--- src/rtl/max7219_pkg.sv ---
// Shared types and constants for the MAX7219 display path.
// Contents: controller state encoding, per-device byte/bit counts, index-width helper.
// Used by max7219_frame_arbiter; no ports.
package max7219_pkg;

    // One MAX7219 device is driven with four bytes of frame data.
    localparam int BYTES_PER_DEVICE = 4;
    localparam int BITS_PER_DEVICE  = 8 * BYTES_PER_DEVICE;

    typedef enum logic [1:0] {
        IDLE = 2'd0,
        PUSH = 2'd1,
        HOLD = 2'd2
    } state_t;

    // Width of an index into n items; never narrower than one bit.
    function automatic int idx_width(input int n);
        return (n > 1) ? $clog2(n) : 1;
    endfunction

endpackage

--- src/rtl/rr_arbiter.sv ---
// Combinational round-robin arbiter: the first request after base wins, with wrap.
// Ports: req (requests), base (last winner), mask_base (exclude base from the search),
//        grant (one-hot), grant_idx (winner index), any (some request won).
module rr_arbiter #(
    parameter  int N  = 2,
    localparam int IW = (N > 1) ? $clog2(N) : 1
) (
    input  logic [N-1:0]  req,
    input  logic [IW-1:0] base,
    input  logic          mask_base,
    output logic [N-1:0]  grant,
    output logic [IW-1:0] grant_idx,
    output logic          any
);

    // Visit base+1, base+2, ... wrapping round; base itself is the last
    // candidate, and is skipped entirely when mask_base is set.
    always_comb begin
        int idx;
        grant     = '0;
        grant_idx = '0;
        any       = 1'b0;
        idx       = 0;
        for (int i = 1; i <= N; i++) begin
            idx = int'(base) + i;
            if (idx >= N) idx = idx - N;
            if (!any && req[idx] && !(mask_base && (idx == int'(base)))) begin
                any        = 1'b1;
                grant[idx] = 1'b1;
                grant_idx  = IW'(idx);
            end
        end
    end

endmodule

--- src/rtl/max7219_frame_arbiter.sv ---
// Shares one cascaded MAX7219 display between NUM_REQ frame producers with round-robin
// arbitration and a minimum per-owner hold time; the winner's frame is latched and handed
// on over valid/ready. Ports: clk, reset_sw (async, active-high), req_valid/req_frame/
// req_ready (producers), frame/frame_valid/frame_ready (display), owner, hold_active.
module max7219_frame_arbiter
    import max7219_pkg::*;
#(
    parameter  int NUM_CASCADES = 4,
    parameter  int NUM_REQ      = 2,
    parameter  int HOLD_CYCLES  = 27_000_000,
    localparam int FB           = BITS_PER_DEVICE * NUM_CASCADES,
    localparam int NB           = BYTES_PER_DEVICE * NUM_CASCADES,
    localparam int OW           = idx_width(NUM_REQ),
    localparam int CW           = idx_width(HOLD_CYCLES)
) (
    input  logic                  clk,
    input  logic                  reset_sw,
    input  logic [NUM_REQ-1:0]    req_valid,
    input  logic [NUM_REQ*FB-1:0] req_frame,
    output logic [NUM_REQ-1:0]    req_ready,
    output logic [7:0]            frame [NB],
    output logic                  frame_valid,
    input  logic                  frame_ready,
    output logic [OW-1:0]         owner,
    output logic                  hold_active
);

    localparam logic [OW-1:0] LAST_IDX  = OW'(NUM_REQ - 1);
    localparam logic [CW-1:0] HOLD_INIT = CW'(HOLD_CYCLES - 1);

    state_t              state, state_nxt;
    logic [CW-1:0]       hold_cnt;
    logic [NUM_REQ-1:0]  arb_grant;
    logic [OW-1:0]       arb_idx;
    logic [OW-1:0]       arb_base;
    logic                arb_any;
    logic                arb_mask;
    logic                load;
    logic                reload;
    logic [OW-1:0]       load_idx;
    logic [FB-1:0]       load_bits;

    // Before the first grant the search starts just after NUM_REQ-1, i.e. at
    // requester 0. In HOLD the arbiter only ever picks a non-owner; the owner's
    // own updates are handled separately below.
    assign arb_base = (state == IDLE) ? LAST_IDX : owner;
    assign arb_mask = (state == HOLD);

    rr_arbiter #(.N(NUM_REQ)) u_rr (
        .req       (req_valid),
        .base      (arb_base),
        .mask_base (arb_mask),
        .grant     (arb_grant),
        .grant_idx (arb_idx),
        .any       (arb_any)
    );

    always_comb begin
        state_nxt = state;
        load      = 1'b0;
        reload    = 1'b0;
        load_idx  = owner;
        req_ready = '0;
        // Gated by reset so no producer sees a handshake while the block is held in reset.
        if (!reset_sw) begin
            case (state)
                IDLE: begin
                    if (arb_any) begin
                        load      = 1'b1;
                        reload    = 1'b1;
                        load_idx  = arb_idx;
                        req_ready = arb_grant;
                        state_nxt = PUSH;
                    end
                end
                PUSH: begin
                    if (frame_ready) state_nxt = HOLD;
                end
                HOLD: begin
                    // After expiry a waiting non-owner beats an owner update.
                    if ((hold_cnt == '0) && arb_any) begin
                        load      = 1'b1;
                        reload    = 1'b1;
                        load_idx  = arb_idx;
                        req_ready = arb_grant;
                        state_nxt = PUSH;
                    end else if (req_valid[owner]) begin
                        load            = 1'b1;
                        req_ready[owner] = 1'b1;
                        state_nxt       = PUSH;
                    end
                end
                default: state_nxt = IDLE;
            endcase
        end
    end

    assign load_bits = req_frame[int'(load_idx) * FB +: FB];

    always_ff @(posedge clk or posedge reset_sw) begin
        if (reset_sw) begin
            state    <= IDLE;
            owner    <= '0;
            hold_cnt <= '0;
            for (int k = 0; k < NB; k++) frame[k] <= 8'h00;
        end else begin
            state <= state_nxt;
            if (load) begin
                owner <= load_idx;
                // Most significant byte of a producer's word goes to frame[0].
                for (int k = 0; k < NB; k++) frame[k] <= load_bits[FB - 1 - 8 * k -: 8];
            end
            // Owner updates do not reload, so the hold is measured from the grant.
            if (reload) begin
                hold_cnt <= HOLD_INIT;
            end else if ((state != IDLE) && (hold_cnt != '0)) begin
                hold_cnt <= hold_cnt - CW'(1);
            end
        end
    end

    assign frame_valid = (state == PUSH);
    assign hold_active = (state != IDLE) && (hold_cnt != '0);

endmodule

--- config.mk ---
export PLATFORM = asap7
export DESIGN_NAME = max7219_frame_arbiter
export DESIGN_NICKNAME = d
export VERILOG_FILES = /design/src/rtl/max7219_pkg.sv /design/src/rtl/rr_arbiter.sv /design/src/rtl/max7219_frame_arbiter.sv
export SDC_FILE = /design/constraint.sdc
export NUM_CORES = 1
export LEC_CHECK = 0
export ABC_AREA = 1
export ABC_CLOCK_PERIOD_IN_PS = 1440
export BUFFER_PORTS_ARGS = -buffer_cell BUFx4_ASAP7_75t_R
export CORE_UTILIZATION = 30
export CORNER = BC
export DETAILED_ROUTE_END_ITERATION = 7
export PLACE_DENSITY_LB_ADDON = 0.15
export SLEW_MARGIN = 0
export SYNTH_ARGS = -nofsm -noshare
export SYNTH_HDL_FRONTEND = slang
export SYNTH_SLANG_ARGS = --single-unit
--- constraint.sdc ---
# times in ps, capacitances in fF
create_clock -name clk -period 1440 [get_ports clk]
set_input_delay 72 -clock clk [delete_from_list [all_inputs] [get_ports clk]]
set_output_delay 72 -clock clk [all_outputs]
set_load 1 [all_outputs]
# == Word-level counts from Yosys, hierarchy flattened ==
# Cells that the tools add are included.
# totals
regBits,156
out_inout_bits,133
in_bits,261
elab_cells,108
# classes
add_sub_neg,5
shifts,1
n_lt_le_gt_ge,8
reduce_logical,19
eq_ne,7
n_bitwise,2
mux,47
# op_table
op,n
256-bit by 9-bit indexed part select with 128-bit output,1
32-bit by 2-bit equality test with 1-bit output,2
"32-bit by 1-bit greater-or-equal comparator with 1-bit output, second input constant",2
"32-bit by 3-bit greater-or-equal comparator with 1-bit output, second input constant",2
"32-bit by 3-bit < comparator with 1-bit output, second input constant",2
32-bit two-way mux,2
"32-bit by 3-bit subtractor with 32-bit output, second input constant",2
25-bit two-way mux,2
25-bit logical NOT,1
1-bit two-way mux,25
25-bit nonzero test,1
"25-bit by 1-bit subtractor with 25-bit output, second input constant",1
2-bit two-way mux,10
1-bit logical AND,10
1-bit one-hot mux with 2 select lines,3
2-bit one-hot mux with 3 select lines,1
2-bit one-hot mux with 2 select lines,1
4-bit AND reduction,1
2-bit nonzero test,2
"1-bit by 2-bit adder with 3-bit output, second input constant",1
1-bit demux with 1-bit select,3
1-bit logical NOT,3
"3-bit != test, second input constant",1
"1-bit by 1-bit adder with 2-bit output, second input constant",1
9 further kinds,9

# == Logic depth before layout (Yosys ltp) ==
# logic_depth
ltp_word,19
mapped_depth,13
depth_no_buf,11

# == Modules after synthesis ==
# A second synthesis with hierarchy kept.
# unflattened
hier_cells,1050
hier_area_um2,139.560
# modules_own_cells
mod,area_each_um2,cells_each,seq_area_each_um2,n_inst
max7219_frame_arbiter,138.583,1038,59.136,1
rr_arbiter,0.977,12,0.000,1

# == Worst setup path after synthesis ==
# No wires, ideal clock.
# synth_timing
path_type,input-to-reg
start,in reset_sw
end,reg frame[100] in the netlist's numbering
path_slack_ps,831.2
required_time_ps,1434.0
path_buffers,2
stages,8
setup_ps,6.0
arrival_time_ps,602.8
path_cell_list,INVx1 OA211x2 OAI21x1 NOR2x1 BUFx3 BUFx3 NOR2x1 AOI21x1
# synth_between
elab_chain_len,2
word_cells_on_any_way,3
classes_between,1 x shift; 2 x mux
# synth_rtl
item,line_no,source
from (decl),max7219_frame_arbiter.sv:17,"input logic reset_sw,"
1-bit two-way mux,max7219_frame_arbiter.sv:65,if (!reset_sw) begin
256-bit by 9-bit indexed part select with 128-bit output,max7219_frame_arbiter.sv:98,assign load_bits = req_frame[int'(load_idx) * FB +: FB];
to (decl),max7219_frame_arbiter.sv:21,"output logic [7:0] frame [NB],"
# Parallel ways exist; a longest one is shown, timed or not.
# A chain may end at the register's enable or synchronous reset.

# == Final worst setup path ==
# layout_timing
start,reg hold_cnt[8]
end,out req_ready[0]
# layout_between
elab_chain_len,5
# layout_rtl
item,line_no,source
from (decl),max7219_frame_arbiter.sv:32,logic [CW-1:0] hold_cnt;
from (signal assigned),max7219_frame_arbiter.sv:117,hold_cnt <= hold_cnt - CW'(1);
25-bit logical NOT,max7219_frame_arbiter.sv:81,if ((hold_cnt == '0) && arb_any) begin
1-bit logical AND,max7219_frame_arbiter.sv:81,
2-bit two-way mux,max7219_frame_arbiter.sv:81,
2-bit one-hot mux with 2 select lines,max7219_frame_arbiter.sv:66,case (state)
2-bit two-way mux,max7219_frame_arbiter.sv:65,
to (decl),max7219_frame_arbiter.sv:20,"output logic [NUM_REQ-1:0] req_ready,"
# Every way passes these cells.

==> metrics <==
# setup viols final 0; initial DRC count 201; number of I/O port buffers 393; DRC violations left 0; Die W 23.46 um; final core occ 42.44%; Power, Total 0.001139 W; Syn Area/Cell 0.1354 um^2; register area share after synthesis 42.81%; Worst-Skew Late Latency 64 ps; flops & latches, synth 156; Top Ports 394; count leader, synth OAI21x1; GRT Total Usage 8.889%; peak supply drop 0.001994 V; Clock Pin Slew Worst Setup and Hold Paths 11 ps; Post-Route Setup TNS 0 ps; placed cell areas 185.6 um^2; Yosys warnings 1; DP Wirelength 2909 um; Worst Setup SP hold_cnt[8]$_DFFE_PP0P_; dominant cell type by count on the critical path NOR2x1; die area 550.2 um^2; CP max stage cell BUFx3; largest net degree at the start of global routing 91; min Tclk post-route 512.5 ps; Routed WL 3936 um; H-tree Lvls 4; Initial DRT Pass Iterations 4; mapped cell area 138.1 um^2; ranking of synthesized cells by area DFFASRHQNx1 (43%), OAI21x1 (14%), NAND2x1 (9.8%); RePlAce Congestion 0.5364; Post-Synthesis Cells 1020; Core ar. 456.1 um^2; WP data required 1368 ps; synth cell count leaders OAI21x1 (169), DFFASRHQNx1 (156), NAND2x1 (155); P per Cell Area 5885 nW/um^2; postcts setup bufs 0; crit path DAT 440 ps; crit-path max cell delay 54 ps; Critical Path, Cell by Cell NAND2x1 > NOR2x1 > NAND2x1 > NOR2x2 > NAND2x2 > NOR2x1 > OA21x2 > OAI21x1 > BUFx3 > NOR2x1 > BUFx4; antenna cell count 0; Critical Path Sink Type output pin; Synth-to-Final Area Change 40.14%; via count 10800; leakage dissipation 99.74 nW; first-pass GRT wire length 6014 um; FF-to-FF Start state[0]$_DFFE_PP0P_; cell taking the most area after synthesis DFFASRHQNx1; hold path start req_frame[179]; post-route cell area 193.6 um^2; Synth Flop Type DFFASRHQNx1; Post-DRT Antenna Nets 0; CP Launch Type flop; FP Rows 79; Worst Skew 8.164 ps; RSZ-0062 raised after global routing no; initial core utilization 30.28%; asr flop ratio synth 100.0%; WHS 26.93 ps; CTS max path bufs 2; post-synthesis cell type count 29; Final Hold Viols 0; clk root buf BUFx8; Tcrit/Tclk final 35.59%; DR WL/cell 2.299 um; Hold Buf Count CTS 0; critical path fanouts, max 45; nets 1802; critical path class reg -> out; CTS tree built; CTS resizes 0; Num Clock Sinks 156; Buf/Inv on CP 2; share of cells above drive strength 1 30.24%; Die Ht 23.46 um; vias in the first global route 10470; fmax 1.951 GHz; Slew headroom 10.67%; total grt overflow 0; max_cap viols 0; final max-slew violation count 0; status finished clean; CP delay by family, top simple AND/OR/NAND/NOR gates; Worst Hold Class in -> reg; area fraction of the dominant cell type after synthesis 42.81%; CTS buffer count 17; Worst Max-Slew Pin Slew 285.9 ps; vias per inst 6.311
## layer usage
layer / vias up / GRT usage, % / wire length, um
M1: 4075 / - / -
M2: 5833 / 18.89 / 1443
M3: 646 / 15.49 / 1710
M4: 250 / 5.263 / 457
M5: 0 / 4.792 / 325
M6: 0 / 0 / 0
M7: - / 0 / 0
## cell families (layout without fill, tap and decap cells)
logic type | after synthesis | after routing | share of synthesized area (%)
flops | 156 | 156 | 42.81
xor+xnor | 4 | 4 | 0.4644
other cells | 1 | 156 | 0.03167
simple gates | 347 | 347 | 23.07
buf+inv | 214 | 593 | 8.792
compound gates | 298 | 298 | 24.83
## power breakdown
part / switching (W) / internal (W)
clock network: 0.0000762 / 0.000145
logic: 0.000349 / 0.000278
registers: 0.0000248 / 0.000266
total: 0.000450 / 0.000689
## final cells by class
cell class	instances	area [um^2]
fill	2358	262.5
tap	158	4.607
inverter	157	6.940
sequential	156	59.14
multi-input combinational	649	66.86
clock buffer	26	7.188
timing repair buffer	404	41.54
tie	156	6.823
clock inverter	6	0.4811
## worst reg2reg max path, stage delays in order (launching register included)
cell and delay, ps:
DFFASRHQNx1 59, INVx2 23, NOR2x2 18, AOI21x1 20, NOR3x2 19, OAI21x1 22
OAI21x1 20, NOR2x2 65, BUFx6f 57, OAI21x1 109, OAI21x1 13
## sequential cells by signal, summed over array words and instances, names as in the netlist
register,flops
state,2
owner,1
frame,128
hold_cnt,25
## stage by stage
stage | setup WS [ps] | instances
after global placement | 988.3 | 1679
after detailed placement | 986.5 | 1679
after CTS | 931.3 | 1711
after floorplan | 831.2 | 1175
after global routing | 909.0 | 1712
final | 927.5 | 1712
## layout by cell type, fill, tap and decap left out, types with 2 or more instances in the layout
cell	count
OR5x1	2
BUFx4	393
NOR2x2	4
OR4x1	2
AOI21x1	108
AO21x1	12
INVx2	3
INVx3	5
BUFx8	2
INVx1	153
DFFASRHQNx1	156
AND4x1	2
OAI21x1	169
BUFx3	6
NOR2x1	149
AND2x2	5
TIEHIx1	156
BUFx16f	17
BUFx6f	4
OA21x2	8
XOR2x2	3
NAND2x1	155
NAND2x2	5
BUFx12	7
AND3x1	9
OR2x2	2
NAND3x1	9
## worst paths after layout
kind	endpoint	slack, ps	depth (start not counted)
max reg2reg	frame[25]$_DFFE_PP0P_	997	10
max	req_ready[0]	928	11
max in group asynchronous	frame[111]$_DFFE_PP0P_	1247	3
min in group asynchronous	hold_cnt[13]$_DFFE_PP0P_	44	2
min	frame[51]$_DFFE_PP0P_	27	3
min reg2reg	hold_cnt[19]$_DFFE_PP0P_	39	1
Power figures use the tool's default switching activity.
